`config.mk`:
```
export PLATFORM = asap7
export DESIGN_NAME = dmem_port_arb
export DESIGN_NICKNAME = d
export VERILOG_FILES = /design/src/rtl/dmem_port_arb_pkg.sv /design/src/rtl/dmem_rr_pick.sv /design/src/rtl/dmem_port_arb.sv
export SDC_FILE = /design/constraint.sdc
export NUM_CORES = 1
export LEC_CHECK = 0
export BUFFER_PORTS_ARGS = -buffer_cell BUFx2_ASAP7_75t_R
export CAP_MARGIN = 0
export CORE_MARGIN = 1
export CORE_UTILIZATION = 36
export CORNER = WC
export DETAILED_ROUTE_END_ITERATION = 8
export PLACE_DENSITY = 0.83
export SKIP_LAST_GASP = 1
export SLEW_MARGIN = 20
export SYNTH_ARGS = -nofsm -noshare
export SYNTH_HDL_FRONTEND = slang
export SYNTH_SLANG_ARGS = --single-unit
```
`constraint.sdc`:
```
# times in ps, capacitances in fF
create_clock -name CLK -period 470 [get_ports CLK]
set_input_delay 23.5 -clock CLK [delete_from_list [all_inputs] [get_ports CLK]]
set_output_delay 23.5 -clock CLK [all_outputs]
set_load 2 [all_outputs]
```
`src/rtl/dmem_port_arb_pkg.sv`:
```
// Shared types for the data-memory port arbiter: word type, FSM states and
// grant identifiers.
package dmem_port_arb_pkg;

  localparam int WORD_W = 32;

  typedef logic [WORD_W-1:0] word_t;

  typedef enum logic [1:0] {
    ARB_IDLE = 2'd0,
    ARB_SLS  = 2'd1,
    ARB_MLS  = 2'd2
  } arb_state_t;

  typedef enum logic {
    GNT_SLS = 1'b0,
    GNT_MLS = 1'b1
  } gnt_t;

  // Map a picker decision onto the FSM state that serves it.
  function automatic arb_state_t gnt_to_state(gnt_t g);
    return (g == GNT_SLS) ? ARB_SLS : ARB_MLS;
  endfunction

endpackage

```
`src/rtl/dmem_rr_pick.sv`:
```
// Two-way round-robin picker: a lone requester always wins, a tie goes to the
// requester that was not granted last.
module dmem_rr_pick
  import dmem_port_arb_pkg::*;
(
  input  logic req_s,
  input  logic req_m,
  input  gnt_t last_gnt,
  output logic grant_valid,
  output gnt_t grant
);

  // Pick the winner; tie broken against the previous grant.
  always_comb begin
    grant_valid = req_s | req_m;
    grant       = GNT_SLS;
    if (req_s && req_m) begin
      grant = (last_gnt == GNT_SLS) ? GNT_MLS : GNT_SLS;
    end else if (req_m) begin
      grant = GNT_MLS;
    end
  end

endmodule

```
`src/rtl/dmem_port_arb.sv`:
```
// Data-memory port arbiter between the scalar (sls) and matrix (mls)
// load/store units. One grant at a time, with a watchdog on stuck accesses.
//
// Handshake: a requester raises REN and/or WEN (WEN wins when both are high)
// with address/data stable and holds them until its hit pulse; hit is a
// single-cycle completion strobe with load data valid in that same cycle.
// Dropping the request while granted withdraws it with no hit. On the memory
// side mem_ren|mem_wen is the request and mem_wait==0 marks completion.
module dmem_port_arb
  import dmem_port_arb_pkg::*;
#(
  parameter int ADDR_W  = 32,
  parameter int DATA_W  = 32,
  parameter int TIMEOUT = 64
) (
  input  logic              CLK,
  input  logic              nRST,
  input  logic              sls_dmemREN,
  input  logic              sls_dmemWEN,
  input  logic [ADDR_W-1:0] sls_dmemaddr,
  input  logic [DATA_W-1:0] sls_dmemstore,
  output logic              sls_dhit,
  output logic [DATA_W-1:0] sls_dmemload,
  input  logic              mls_ren,
  input  logic              mls_wen,
  input  logic [ADDR_W-1:0] mls_addr,
  input  logic [DATA_W-1:0] mls_store,
  output logic              mls_hit,
  output logic [DATA_W-1:0] mls_load,
  output logic              mem_ren,
  output logic              mem_wen,
  output logic [ADDR_W-1:0] mem_addr,
  output logic [DATA_W-1:0] mem_store,
  input  logic              mem_wait,
  input  logic [DATA_W-1:0] mem_load,
  output logic              busy,
  output logic              timeout_err,
  output arb_state_t        state_dbg
);

  // Counter is sized to hold TIMEOUT; a disabled watchdog keeps one idle bit.
  localparam int CNT_W = (TIMEOUT > 0) ? $clog2(TIMEOUT + 1) : 1;
  localparam logic [CNT_W-1:0] CNT_LAST = (TIMEOUT > 0) ? CNT_W'(TIMEOUT - 1) : '0;
  localparam logic [CNT_W-1:0] CNT_MAX  = '1;

  arb_state_t        state, state_nxt;
  gnt_t              last_gnt, last_gnt_nxt;
  logic [CNT_W-1:0]  wait_cnt, wait_cnt_nxt;
  logic              err_nxt;

  logic              sls_act, mls_act;
  logic              pick_valid;
  gnt_t              pick;

  logic              g_ren, g_wen, g_act;
  logic [ADDR_W-1:0] g_addr;
  logic [DATA_W-1:0] g_store;
  logic              complete;
  logic [DATA_W-1:0] load_val;

  assign sls_act = sls_dmemREN | sls_dmemWEN;
  assign mls_act = mls_ren | mls_wen;

  dmem_rr_pick u_pick (
    .req_s       (sls_act),
    .req_m       (mls_act),
    .last_gnt    (last_gnt),
    .grant_valid (pick_valid),
    .grant       (pick)
  );

  // Select the live request of whichever FU currently owns the port.
  always_comb begin
    g_ren   = 1'b0;
    g_wen   = 1'b0;
    g_addr  = '0;
    g_store = '0;
    case (state)
      ARB_SLS: begin
        g_ren   = sls_dmemREN;
        g_wen   = sls_dmemWEN;
        g_addr  = sls_dmemaddr;
        g_store = sls_dmemstore;
      end
      ARB_MLS: begin
        g_ren   = mls_ren;
        g_wen   = mls_wen;
        g_addr  = mls_addr;
        g_store = mls_store;
      end
      default: ;
    endcase
  end

  assign g_act     = g_ren | g_wen;
  assign mem_wen   = g_wen;
  assign mem_ren   = g_ren & ~g_wen;
  assign mem_addr  = g_act ? g_addr : '0;
  assign mem_store = g_act ? g_store : '0;

  // Completion beats a same-cycle withdrawal; writes return zero load data.
  assign complete     = (state != ARB_IDLE) && !mem_wait;
  assign load_val     = g_wen ? '0 : mem_load;
  assign sls_dhit     = complete && (state == ARB_SLS);
  assign mls_hit      = complete && (state == ARB_MLS);
  assign sls_dmemload = sls_dhit ? load_val : '0;
  assign mls_load     = mls_hit ? load_val : '0;

  assign busy      = (state != ARB_IDLE);
  assign state_dbg = state;

  // Next-state, round-robin history and watchdog decisions.
  always_comb begin
    state_nxt    = state;
    last_gnt_nxt = last_gnt;
    wait_cnt_nxt = wait_cnt;
    err_nxt      = timeout_err;
    case (state)
      ARB_IDLE: begin
        wait_cnt_nxt = '0;
        if (pick_valid) begin
          state_nxt    = gnt_to_state(pick);
          last_gnt_nxt = pick;
        end
      end
      ARB_SLS, ARB_MLS: begin
        if (!mem_wait || !g_act) begin
          state_nxt    = ARB_IDLE;
          wait_cnt_nxt = '0;
        end else if ((TIMEOUT > 0) && (wait_cnt == CNT_LAST)) begin
          state_nxt    = ARB_IDLE;
          wait_cnt_nxt = '0;
          err_nxt      = 1'b1;
        end else if ((TIMEOUT > 0) && (wait_cnt != CNT_MAX)) begin
          wait_cnt_nxt = wait_cnt + CNT_W'(1);
        end
      end
      default: begin
        state_nxt    = ARB_IDLE;
        wait_cnt_nxt = '0;
      end
    endcase
  end

  // State, grant history, watchdog counter and sticky error registers.
  always_ff @(posedge CLK or negedge nRST) begin
    if (!nRST) begin
      state       <= ARB_IDLE;
      last_gnt    <= GNT_MLS;
      wait_cnt    <= '0;
      timeout_err <= 1'b0;
    end else begin
      state       <= state_nxt;
      last_gnt    <= last_gnt_nxt;
      wait_cnt    <= wait_cnt_nxt;
      timeout_err <= err_nxt;
    end
  end

endmodule
```
# Word level (Yosys, flattened, before mapping)
# Index checks and enable logic that the tools add are counted.
[op_classes]
add_sub_neg = 1
n_eq_ne = 7
n_mux = 21
bitwise_logic = 7
n_reduce_logical = 13
[op_table]
columns = ["cell", "count"]
rows = [
  ["2-to-1 mux 32 bit", 5],
  ["one-hot mux 32 bit (2 select lines)", 2],
  ["2-to-1 mux 7 bit", 4],
  ["2-to-1 mux 2 bit", 4],
  ["adder 7 x 1 -> 7 bit (second input constant)", 1],
  ["equality test 7 x 6 -> 1 bit (second input constant)", 1],
  ["inequality test 7 bit (second input constant)", 1],
  ["logical AND 1 bit", 4],
  ["inequality test 4 bit (second input constant)", 1],
  ["OR 1 bit", 4],
  ["one-hot mux 1 bit (2 select lines)", 2],
  ["one-hot mux 2 bit (2 select lines)", 1],
  ["AND reduction 2 bit", 2],
  ["2-to-1 mux 1 bit", 3],
  ["inequality test 3 bit (second input constant)", 1],
  ["AND reduction 3 bit", 1],
  ["equality test 2 x 1 -> 1 bit (second input constant)", 1],
  ["equality test 2 bit (second input constant)", 1],
  ["logical NOT 1 bit", 2],
  ["logical NOT 2 bit", 1],
  ["inequality test 2 bit (second input constant)", 1],
  ["inverter 1 bit", 2],
  ["nonzero test 2 bit", 1],
  ["OR reduction 2 bit", 1],
  ["2 further kinds", 2],
]
[totals]
register_bits = 11
out_inout_bits = 136

# Depth between registers and ports, before layout
# Gate-level depths: netlist of run 1.
[depth]
ltp_word = 7
depth_mapped = 7
depth_no_buf = 4

# Hierarchy
# Synthesis of run 1 repeated with hierarchy kept, for this count alone.
[hier_totals]
cells_unflattened = 302
area_unflattened_um2 = 35.109
[by_module_without_submodules]
columns = ["mod", "instances", "cells_each", "area_each_um2", "seq_area_each_um2"]
rows = [
  ["dmem_port_arb", 1, 299, 34.846, 4.170],
  ["dmem_rr_pick", 1, 3, 0.262, 0.000],
]

# Least setup slack after synthesis of run 1
# OpenSTA, ideal clock, no wires.
[synth_path]
path_type = "register to output"
startpoint = "reg state[0] (netlist: state_dbg[0])"
endpoint = "out mem_addr[22]"
arrival_time_ps = 345.8
path_slack_ps = 100.7
path_stages_with_launch = 8
n_path_buf = 3
cell_sequence = "DFFASRHQNx1 -> BUFx12f -> INVx8 -> OA211x2 -> OR2x2 -> BUFx3 -> BUFx3 -> AND2x2"
[synth_via]
elab_chain_cells = 4
[synth_rtl]
columns = ["item", "line", "rtl"]
rows = [
  ["start, declared", "dmem_port_arb.sv:46", "arb_state_t state, state_nxt;"],
  ["start signal, assigned", "dmem_port_arb.sv:153", "state <= state_nxt;"],
  ["equality test 2 bit / equality test 2 x 1 -> 1 bit (equally long branches)", "dmem_port_arb.sv:78", "case (state)"],
  ["one-hot mux 1 bit (2 select lines)", "dmem_port_arb.sv:78", ""],
  ["OR 1 bit", "dmem_port_arb.sv:95", "assign g_act = g_ren | g_wen;"],
  ["2-to-1 mux 32 bit (*)", "dmem_port_arb.sv:98", "assign mem_addr = g_act ? g_addr : '0;"],
  ["end, declared", "dmem_port_arb.sv:32", "output logic [ADDR_W-1:0] mem_addr,"],
]
# Every way passes the cells marked *; elsewhere a longest branch is shown, timed or not.

# Worst setup path in the final report of run 1
[layout_path]
startpoint = "reg state[0] (netlist: state_dbg[0])"
endpoint = "out mem_addr[27]"
# Same word-level chain as after synthesis.

==> results of run 1 <==
## what timing repair did
| action | in CTS | in global routing |
|---|---|---|
| endpoints found under the hold margin | 11 | 0 |
| hold buffers | 2 | 0 |
| endpoints found under the setup margin | 64 | 65 |
| setup buffers | 5 | 1 |
| gates resized for setup | 4 | 23 |
## cell type report
cell class / count / area [um2]
fill: 463 / 30.2
multi-input combinational: 239 / 24.8
timing repair buffer: 320 / 23.9
sequential: 11 / 4.17
tap: 68 / 1.98
tie: 11 / 0.481
inverter: 7 / 0.437
clock buffer: 4 / 0.292
## registers in the layout, indices dropped and copies added, names as in the netlist
name and cells:
last_gnt 1, timeout_err 1, state_dbg 2, wait_cnt 7
## worst min-delay path, stage by stage
cell	delay, ps
BUFx2	19
BUFx2	22
BUFx2	49
## cell usage in the layout, fill, tap and decap left out, drive strengths merged, types with 2 or more instances in the layout
master,netlist,routed
BUF,36,324
AND2,132,132
AO22,68,68
DFFASRHQN,11,11
TIEHI,1,11
INV,7,7
OR2,5,5
NOR2,5,5
NAND2,4,4
AND3,4,4
AO32,4,4
OA211,3,3
XOR2,3,3
AND4,2,2
OR3,2,2
OA21,2,2
## report_power, final
group          switching [W]  internal [W]  total [W]
logic               0.000130      0.000144   0.000275
registers         0.00000421     0.0000201  0.0000243
clock network     0.00000678    0.00000669  0.0000135
total               0.000141      0.000171   0.000313
## routing by layer
metal,global-route usage,up-vias
M7,0,-
M6,0,0
M5,0.0728,0
M4,0.0821,142
M3,0.214,394
M2,0.231,1831
M1,-,1595
## Yosys cell counts
cell	instances	area, um2
AO22x1	68	8.92
AND2x2	132	11.5
XNOR2x2	1	0.160
XOR2x2	3	0.481
OA21x2	2	0.204
BUFx2	26	1.90
AO32x1	4	0.467
AO21x1	1	0.0875
OR5x1	1	0.117
DFFASRHQNx1	11	4.17
BUFx4f	1	0.117
INVx1	5	0.219
INVx3	1	0.0729
OR2x2	5	0.437
AND3x1	4	0.350
OA211x2	3	0.350
BUFx12f	1	0.262
NAND2x1	4	0.350
BUFx3	7	0.612
AND4x1	2	0.204
INVx8	1	0.146
NOR2x1	5	0.437
OAI21x1	1	0.117
OR3x1	2	0.175
AOI22x1	1	0.146
BUFx6f	1	0.146
TIEHIx1	1	0.0437
## through the flow
| stage | total power (W) | worst slack [ps] | area, um2 | std cells |
|---|---|---|---|---|
| final | 0.000313 | 0.175 | 56.1 | 660 |
| after global routing | 0.000328 | -7.62 | 56.1 | 660 |
| after CTS | 0.000301 | 0.0826 | 55.5 | 659 |
| after detailed placement | 0.000281 | 22.1 | 54.6 | 648 |
| after global placement | 0.000279 | 30.6 | 54.6 | 648 |
| after floorplan | 0.000219 | 101 | 32.7 | 304 |
## kinds of logic after synthesis
logic type,Yosys count,share of synthesized area
and+or+nand+nor,155,0.422
buffers and inverters,43,0.108
AOI/OAI and AO/OA,80,0.319
other,1,0.00136
DFF,11,0.129
xor gates and xnor gates,4,0.0199
## final timing paths
kind                                    from  slack [ps]           end
worst max register to register  state_dbg[0]          60   wait_cnt[0]
worst max-delay path            state_dbg[0]         0.2  mem_addr[27]
worst min register to register   timeout_err          99   timeout_err
min in group CLK                    mem_wait           9   wait_cnt[1]
worst min-delay path                    nRST           8   wait_cnt[3]
max in group asynchronous               nRST         409      last_gnt
==> impl_metrics.ini, run 1 <==
[status]
outcome = complete, no violations

[cts]
cts_sinks = 11
clk_latency_ps = 59
htree_levels = 1
cts.path.max_buffers = 2
numCtsBuffers = 3
clock-root-buffer = BUFx2
path_clk_slew_ps = 31
cts_tree = built

[power_and_ir_drop]
ir_drop_mv = 2.14
power.density_mw_per_mm2 = 5580
p_leak_nw = 918

[drt]
via_per_inst = 6.00
dr_wl_m3_um = 535
dr.pass1.iters = 4
routedWlPerCell_um = 2.05
wl_m4_um = 239
dr.max_layer_used = M5
drtAntennaViolNets = 0
route.detailed.drc = 0
vias = 3962
wl_mm = 1.36
drt_iter0_markers = 140
wl_m2_um = 437

[placement]
io_buffers = 302
dp_hpwl_mm = 1.19
gp_congestion = 0.634

[setup_path]
path_cells = BUFx6f -> BUFx2 -> AND2x2 -> BUFx10 -> AO22x1 -> AND2x2 -> BUFx2
rr_worst_depth = 7
critPathBufInv = 4
worst-path-max-fanout = 39
start_kind = flop
max_stage_delay_ps = 103
end_kind = output port
required_ps = 447
cp_top_family = buffers and inverters
slowest_stage = DFFASRHQNx1
critical_path_class = reg2out
cp.arrival_ps = 446
crit_cells = 7

[sta]
hold_viol = 0
slew_viol_final = 0
rsz0062_at_grt = yes
slew_headroom = 0.681
finClkSkew_ps = 4.52
worstMarginPinSlew_ps = 102
finalCritPeriodShare = 1.00
setup-violations-final = 0
setup_tns_ps = 0
final.min_clock_period_ps = 470
hold_slack_ps = 8.22
clock.fmax_mhz = 2130

[die]
core-area_um2 = 86.3
die_area_um2 = 131
die_h_um = 11.5
start_util = 0.374
ios = 303
chipWidth_um = 11.5
rows = 34

[yosys]
synth_seq_cells = 11
synth_cells = 294
syn_area_um2 = 32.2
synth-seq-area-share = 0.129
synth_warnings = 1
avgSynthCellArea_um2 = 0.110
yosysUniqueCellTypes = 27

[final_layout]
diodes = 0
fin_nets = 760
fin_util = 0.650
syn_to_final_growth_pct = 74.0
drive_gt1_frac = 0.823

[global_route]
grt_max_degree = 51
grt_pass1_vias = 4015
grt_usage = 0.121
grt_first_pass_wirelength_mm = 2.05
grt_overflow_total = 0

[worst_hold_path]
hp-class = in2async

[flow_run]
cap_violations = 0
Note: power is estimated with default switching activity, not from simulation.
==> inputs of run 2 (changes only) <==
--- a/config.mk
+++ b/config.mk
@@ -8,10 +8,11 @@
 export BUFFER_PORTS_ARGS = -buffer_cell BUFx2_ASAP7_75t_R
 export CAP_MARGIN = 0
 export CORE_MARGIN = 1
-export CORE_UTILIZATION = 36
+export CORE_UTILIZATION = 39
 export CORNER = WC
 export DETAILED_ROUTE_END_ITERATION = 8
-export PLACE_DENSITY = 0.83
+export HOLD_SLACK_MARGIN = 10.0
+export PLACE_DENSITY = 0.89
 export SKIP_LAST_GASP = 1
 export SLEW_MARGIN = 20
 export SYNTH_ARGS = -nofsm -noshare
==> constraint.sdc (replaced) <==
# times in ps, capacitances in fF
create_clock -name CLK -period 568 [get_ports CLK]
set_input_delay 28.4 -clock CLK [delete_from_list [all_inputs] [get_ports CLK]]
set_output_delay 28.4 -clock CLK [all_outputs]
set_load 2 [all_outputs]
==> run 2 against run 1 <==
  * Global-route usage up 0.81 points
  * Sequential share of layout area up 0.17 points
  * Count of clock-buffer cells in the layout unchanged
  * Critical endpoint is now mem_store[30]
  * Non-clock buffer count down 8
  * Clock skew down 0.92 ps
==> impl_metrics.ini, run 2 (synthesized netlist as in run 1, its figures left out) <==
[cts]
cts.path.max_buffers = 2
clock-root-buffer = BUFx2
cts_sinks = 11
htree_levels = 1
numCtsBuffers = 3
ctsResizeCount = 0
path_clk_slew_ps = 32
clk_latency_ps = 59
cts_tree = built

[setup_path]
rr_worst_depth = 5
start_kind = flop
critical_path_class = reg2out
slowest_stage = DFFASRHQNx1
r2r_start = state_dbg[0]
required_ps = 540
max_stage_delay_ps = 139
worst-path-max-fanout = 47
cp.arrival_ps = 511
path_cells = OA211x2 -> OR2x2 -> BUFx6f -> AND2x2 -> BUFx2
end_kind = output port
crit_start = state_dbg[1]

[power_and_ir_drop]
ir_drop_mv = 1.25
p_total_w = 0.000244
p_leak_nw = 882
power.density_mw_per_mm2 = 4450

[worst_hold_path]
min_from = mem_wait
hp-class = in2reg
min_path_cells = 2

[drt]
dr.pass1.iters = 3
routedWlPerCell_um = 2.10
drt_iter0_markers = 67
vias = 3935
route.detailed.drc = 0
wl_mm = 1.36
drtAntennaViolNets = 0
via_per_inst = 6.05

[sta]
hold_viol = 0
rsz0062_at_grt = no
setup-violations-final = 0
final.min_clock_period_ps = 540
worstMarginPinSlew_ps = 154
slew_headroom = 0.518
finClkSkew_ps = 3.60
setup_tns_ps = 0
clock.fmax_mhz = 1850
setup_slack_ps = 28.2
finalCritPeriodShare = 0.950
slew_viol_final = 0

[die]
die_h_um = 11.1
rows = 33
chipWidth_um = 11.1
ios = 303
core-area_um2 = 80.4
die_area_um2 = 123
start_util = 0.401

[final_layout]
top_register = wait_cnt
fin_nets = 752
layout_common_cells = 312 x BUFx2, 132 x AND2x2, 68 x AO22x1, 11 x DFFASRHQNx1, 11 x TIEHIx1
stdcell_count = 650
fillers = 433
diodes = 0
fin_util = 0.682
layout_commonest_cell = BUFx2
syn_to_final_growth_pct = 70.1
largest_reg_flops = 7
drive_gt1_frac = 0.795

[global_route]
grt_max_degree = 48
grt_overflow_total = 0
grt_first_pass_wirelength_mm = 2.02
grt_usage = 0.129
grt_pass1_vias = 3918

[placement]
gp_congestion = 0.634
io_buffers = 302
place_ws_ps = 91.1
place_inst = 642
dp_hpwl_mm = 1.20

[status]
outcome = complete, no violations

[flow_run]
cap_violations = 0
==> run 2: path summary, 6_finish.rpt <==
| check | to | slack (ps) |
|---|---|---|
| min in group asynchronous | state_dbg[0] | 13 |
| worst min register to register | timeout_err | 104 |
| worst max register to register | wait_cnt[2] | 181 |
| max in group asynchronous | last_gnt | 503 |
| worst max-delay path | mem_store[30] | 28 |
| worst min-delay path | wait_cnt[1] | 12 |
==> run 2: critical path, delay by kind of cell, from the launching register on <==
family	cells	cell delay, ps
AO/OA/AOI/OAI	1	91
buffers and inverters	2	95
flip-flops	1	139
AND/OR/NAND/NOR	2	117
==> run 2: layout make-up <==
cell class                 instances  area (um2)  area share
inverter                           7       0.437     0.00798
clock buffer                       4       0.292     0.00532
sequential                        11        4.17      0.0760
multi-input combinational        239        24.6       0.448
tap                               66        1.92      0.0351
tie                               11       0.481     0.00877
timing repair buffer             312        23.0       0.419
==> run 2: timing repair <==
| action | 4_1_cts | 5_1_grt |
|---|---|---|
| endpoints found under the setup margin | 0 | 40 |
| setup buffers | 0 | 2 |
| endpoints found under the hold margin | 11 | 0 |
| hold buffers | 2 | 0 |
==> run 2: per-stage QoR <==
stage | hold slack [ps] | area [um2]
6_report | 12.3 | 54.8
2_1_floorplan | -14.4 | 32.7
4_1_cts | 10.7 | 54.7
3_5_place_dp | 39.7 | 54.2
5_1_grt | 10.5 | 54.8
3_3_place_gp | 37.5 | 54.2
==> run 2: report_power, final <==
| group | internal, W | switching, W |
|---|---|---|
| Combinational | 0.000108 | 0.000102 |
| Sequential | 0.0000166 | 0.00000583 |
| Clock | 0.00000554 | 0.00000591 |
==> run 2: metal layers <==
metal | track usage | wire length, um
M7 | 0 | 0
M6 | 0 | 0
M4 | 0.114 | 291
M3 | 0.228 | 540
M5 | 0.0635 | 128
M2 | 0.234 | 402
==> inputs of run 3 (changes only) <==
--- a/config.mk
+++ b/config.mk
@@ -8,11 +8,11 @@
 export BUFFER_PORTS_ARGS = -buffer_cell BUFx2_ASAP7_75t_R
 export CAP_MARGIN = 0
 export CORE_MARGIN = 1
-export CORE_UTILIZATION = 39
+export CORE_UTILIZATION = 36
 export CORNER = WC
 export DETAILED_ROUTE_END_ITERATION = 8
 export HOLD_SLACK_MARGIN = 10.0
-export PLACE_DENSITY = 0.89
+export PLACE_DENSITY = 0.83
 export SKIP_LAST_GASP = 1
 export SLEW_MARGIN = 20
 export SYNTH_ARGS = -nofsm -noshare
==> constraint.sdc (replaced) <==
# times in ps, capacitances in fF
create_clock -name CLK -period 550 [get_ports CLK]
set_input_delay 27.5 -clock CLK [delete_from_list [all_inputs] [get_ports CLK]]
set_output_delay 27.5 -clock CLK [all_outputs]
set_load 2 [all_outputs]
==> run 3 against run 2 <==
  * Sequential power up 6%
  * Die area increased by 6.8%
  * Combinational power barely moved
  * Hold slack worse by 2.0 ps
  * Count of clock-buffer cells in the layout is the same
  * Critical endpoint is now mem_addr[1]
  * Global-route usage down 1.2 points
  * Register-to-register slack lost 43 ps
  * Wire length decreased by 4.0%
  * Via count about the same
  * Highest routed layer unchanged
  * First-iteration DRC count up 37%
  * Critical path type unchanged
  * Non-clock buffer count is 2 lower
  * Largest cell class unchanged
  * Sequential cell count did not move
==> impl_metrics.ini, run 3 (synthesized netlist as in run 1, its figures left out) <==
[setup_path]
critical_path_class = reg2out
slowest_stage = DFFASRHQNx1
required_ps = 523
r2r_slack_ps = 138
r2r_start = state_dbg[0]
end_kind = output port
start_kind = flop
cp.arrival_ps = 499
max_stage_delay_ps = 152
path_cells = INVx8 -> OA211x2 -> OR2x2 -> BUFx3 -> AND2x2 -> BUFx2
worst-path-max-fanout = 43
crit_start = state_dbg[0]

[cts]
cts_sinks = 11
cts.path.max_buffers = 2
clock-root-buffer = BUFx2
path_clk_slew_ps = 32
clk_latency_ps = 60
cts_tree = built
htree_levels = 1
numCtsBuffers = 3
cts_setup_buffers = 0

[global_route]
gr-usage-m4 = 0.0896
grt_overflow_total = 0
grt_pass1_vias = 3887
grtUsagem3 = 0.206
gr-max-usage-layer = M2
grt_first_pass_wirelength_mm = 2.00
grt_max_degree = 67
grt_usage = 0.116
grt_util_m2 = 0.214

[sta]
rsz0062_at_grt = no
worstMarginPinSlew_ps = 153
clock.fmax_mhz = 1900
slew_headroom = 0.523
final.min_clock_period_ps = 527
hold_slack_ps = 10.3
setup_slack_ps = 23.4
setup-violations-final = 0
finClkSkew_ps = 3.86
finalCritPeriodShare = 0.958
slew_viol_final = 0
setup_tns_ps = 0
hold_viol = 0

[die]
die_h_um = 11.5
ios = 303
chipWidth_um = 11.5
core-area_um2 = 86.3
start_util = 0.374
die_area_um2 = 131
rows = 34

[flow_run]
cap_violations = 0

[drt]
dr.pass1.iters = 4
wl_mm = 1.31
wl_m2_um = 419
via_per_inst = 6.05
dr_wl_m3_um = 502
wl_m4_um = 245
route.detailed.drc = 0
vias = 3934
drt_iter0_markers = 92
drtAntennaViolNets = 0
routedWlPerCell_um = 2.01

[worst_hold_path]
hp-class = in2reg
min_from = mem_wait

[final_layout]
multi_input_area_um2 = 24.6
syn_to_final_growth_pct = 69.6
drive_gt1_frac = 0.794
fin_util = 0.634
fin_nets = 750
largest_reg_flops = 7
layout_commonest_cell = BUFx2
top_register = wait_cnt
layout_common_cells = 309 x BUFx2, 132 x AND2x2, 68 x AO22x1, 11 x DFFASRHQNx1, 11 x TIEHIx1
stdcell_count = 650
diodes = 0
regArea_um2 = 4.17
fillers = 469

[placement]
io_buffers = 302
gp_congestion = 0.629
place_ws_ps = 95.4
dp_hpwl_mm = 1.16
place_inst = 644

[status]
outcome = complete, no violations

[power_and_ir_drop]
p_leak_nw = 878
power.density_mw_per_mm2 = 4520
ir_drop_mv = 1.68
run 3: cell count changes in the layout (fill, tap and decap cells not counted), sizes merged:
cell and change:
BUF -2
run 3: final timing paths:
| check | to | cells after the start |
|---|---|---|
| max | mem_addr[1] | 6 |
| min reg2reg | timeout_err | 2 |
| max in group asynchronous | last_gnt | 3 |
| min in group asynchronous | wait_cnt[0] | 3 |
| max reg2reg | wait_cnt[0] | 5 |
| min | wait_cnt[1] | 2 |
run 3: through the flow:
stage                     power, W  area (um2)
after global placement    0.000235        54.2
after floorplan           0.000187        32.7
after detailed placement  0.000236        54.2
after CTS                 0.000249        54.7
final                     0.000247        54.7
after global routing      0.000260        54.7
run 3: final cells by class:
type | instances | area share
flip-flops and latches | 11 | 0.0763
tie cells | 11 | 0.00880
repair buffers | 310 | 0.416
well taps | 68 | 0.0363
multi-input cells | 239 | 0.449
inverters | 7 | 0.00800
clock buffers | 4 | 0.00533
run 3: repair_timing:
action | CTS | global route
resized for setup | 0 | 0
hold buffers | 2 | 0
setup endpoints to repair | 0 | 0
endpoints found under the hold margin | 11 | 0
run 3: worst max-delay path, delay by kind of cell, from the launching register on:
kind                   cells  cell delay, ps
buffers and inverters      3             124
AND/OR/NAND/NOR            2              94
AO/OA/AOI/OAI              1              63
flip-flops                 1             152
run 3: layer usage:
layer / share of wire / vias to the layer above
M2: 0.32 / 1827
M7: 0 / -
M3: 0.38 / 388
M6: 0 / 0
M4: 0.19 / 144
M5: 0.11 / 0
M1: - / 1575
run 3: report_power, final:
group / internal, W / switching, W
Sequential: 0.0000172 / 0.00000671
Combinational: 0.000109 / 0.000102
Clock: 0.00000572 / 0.00000614
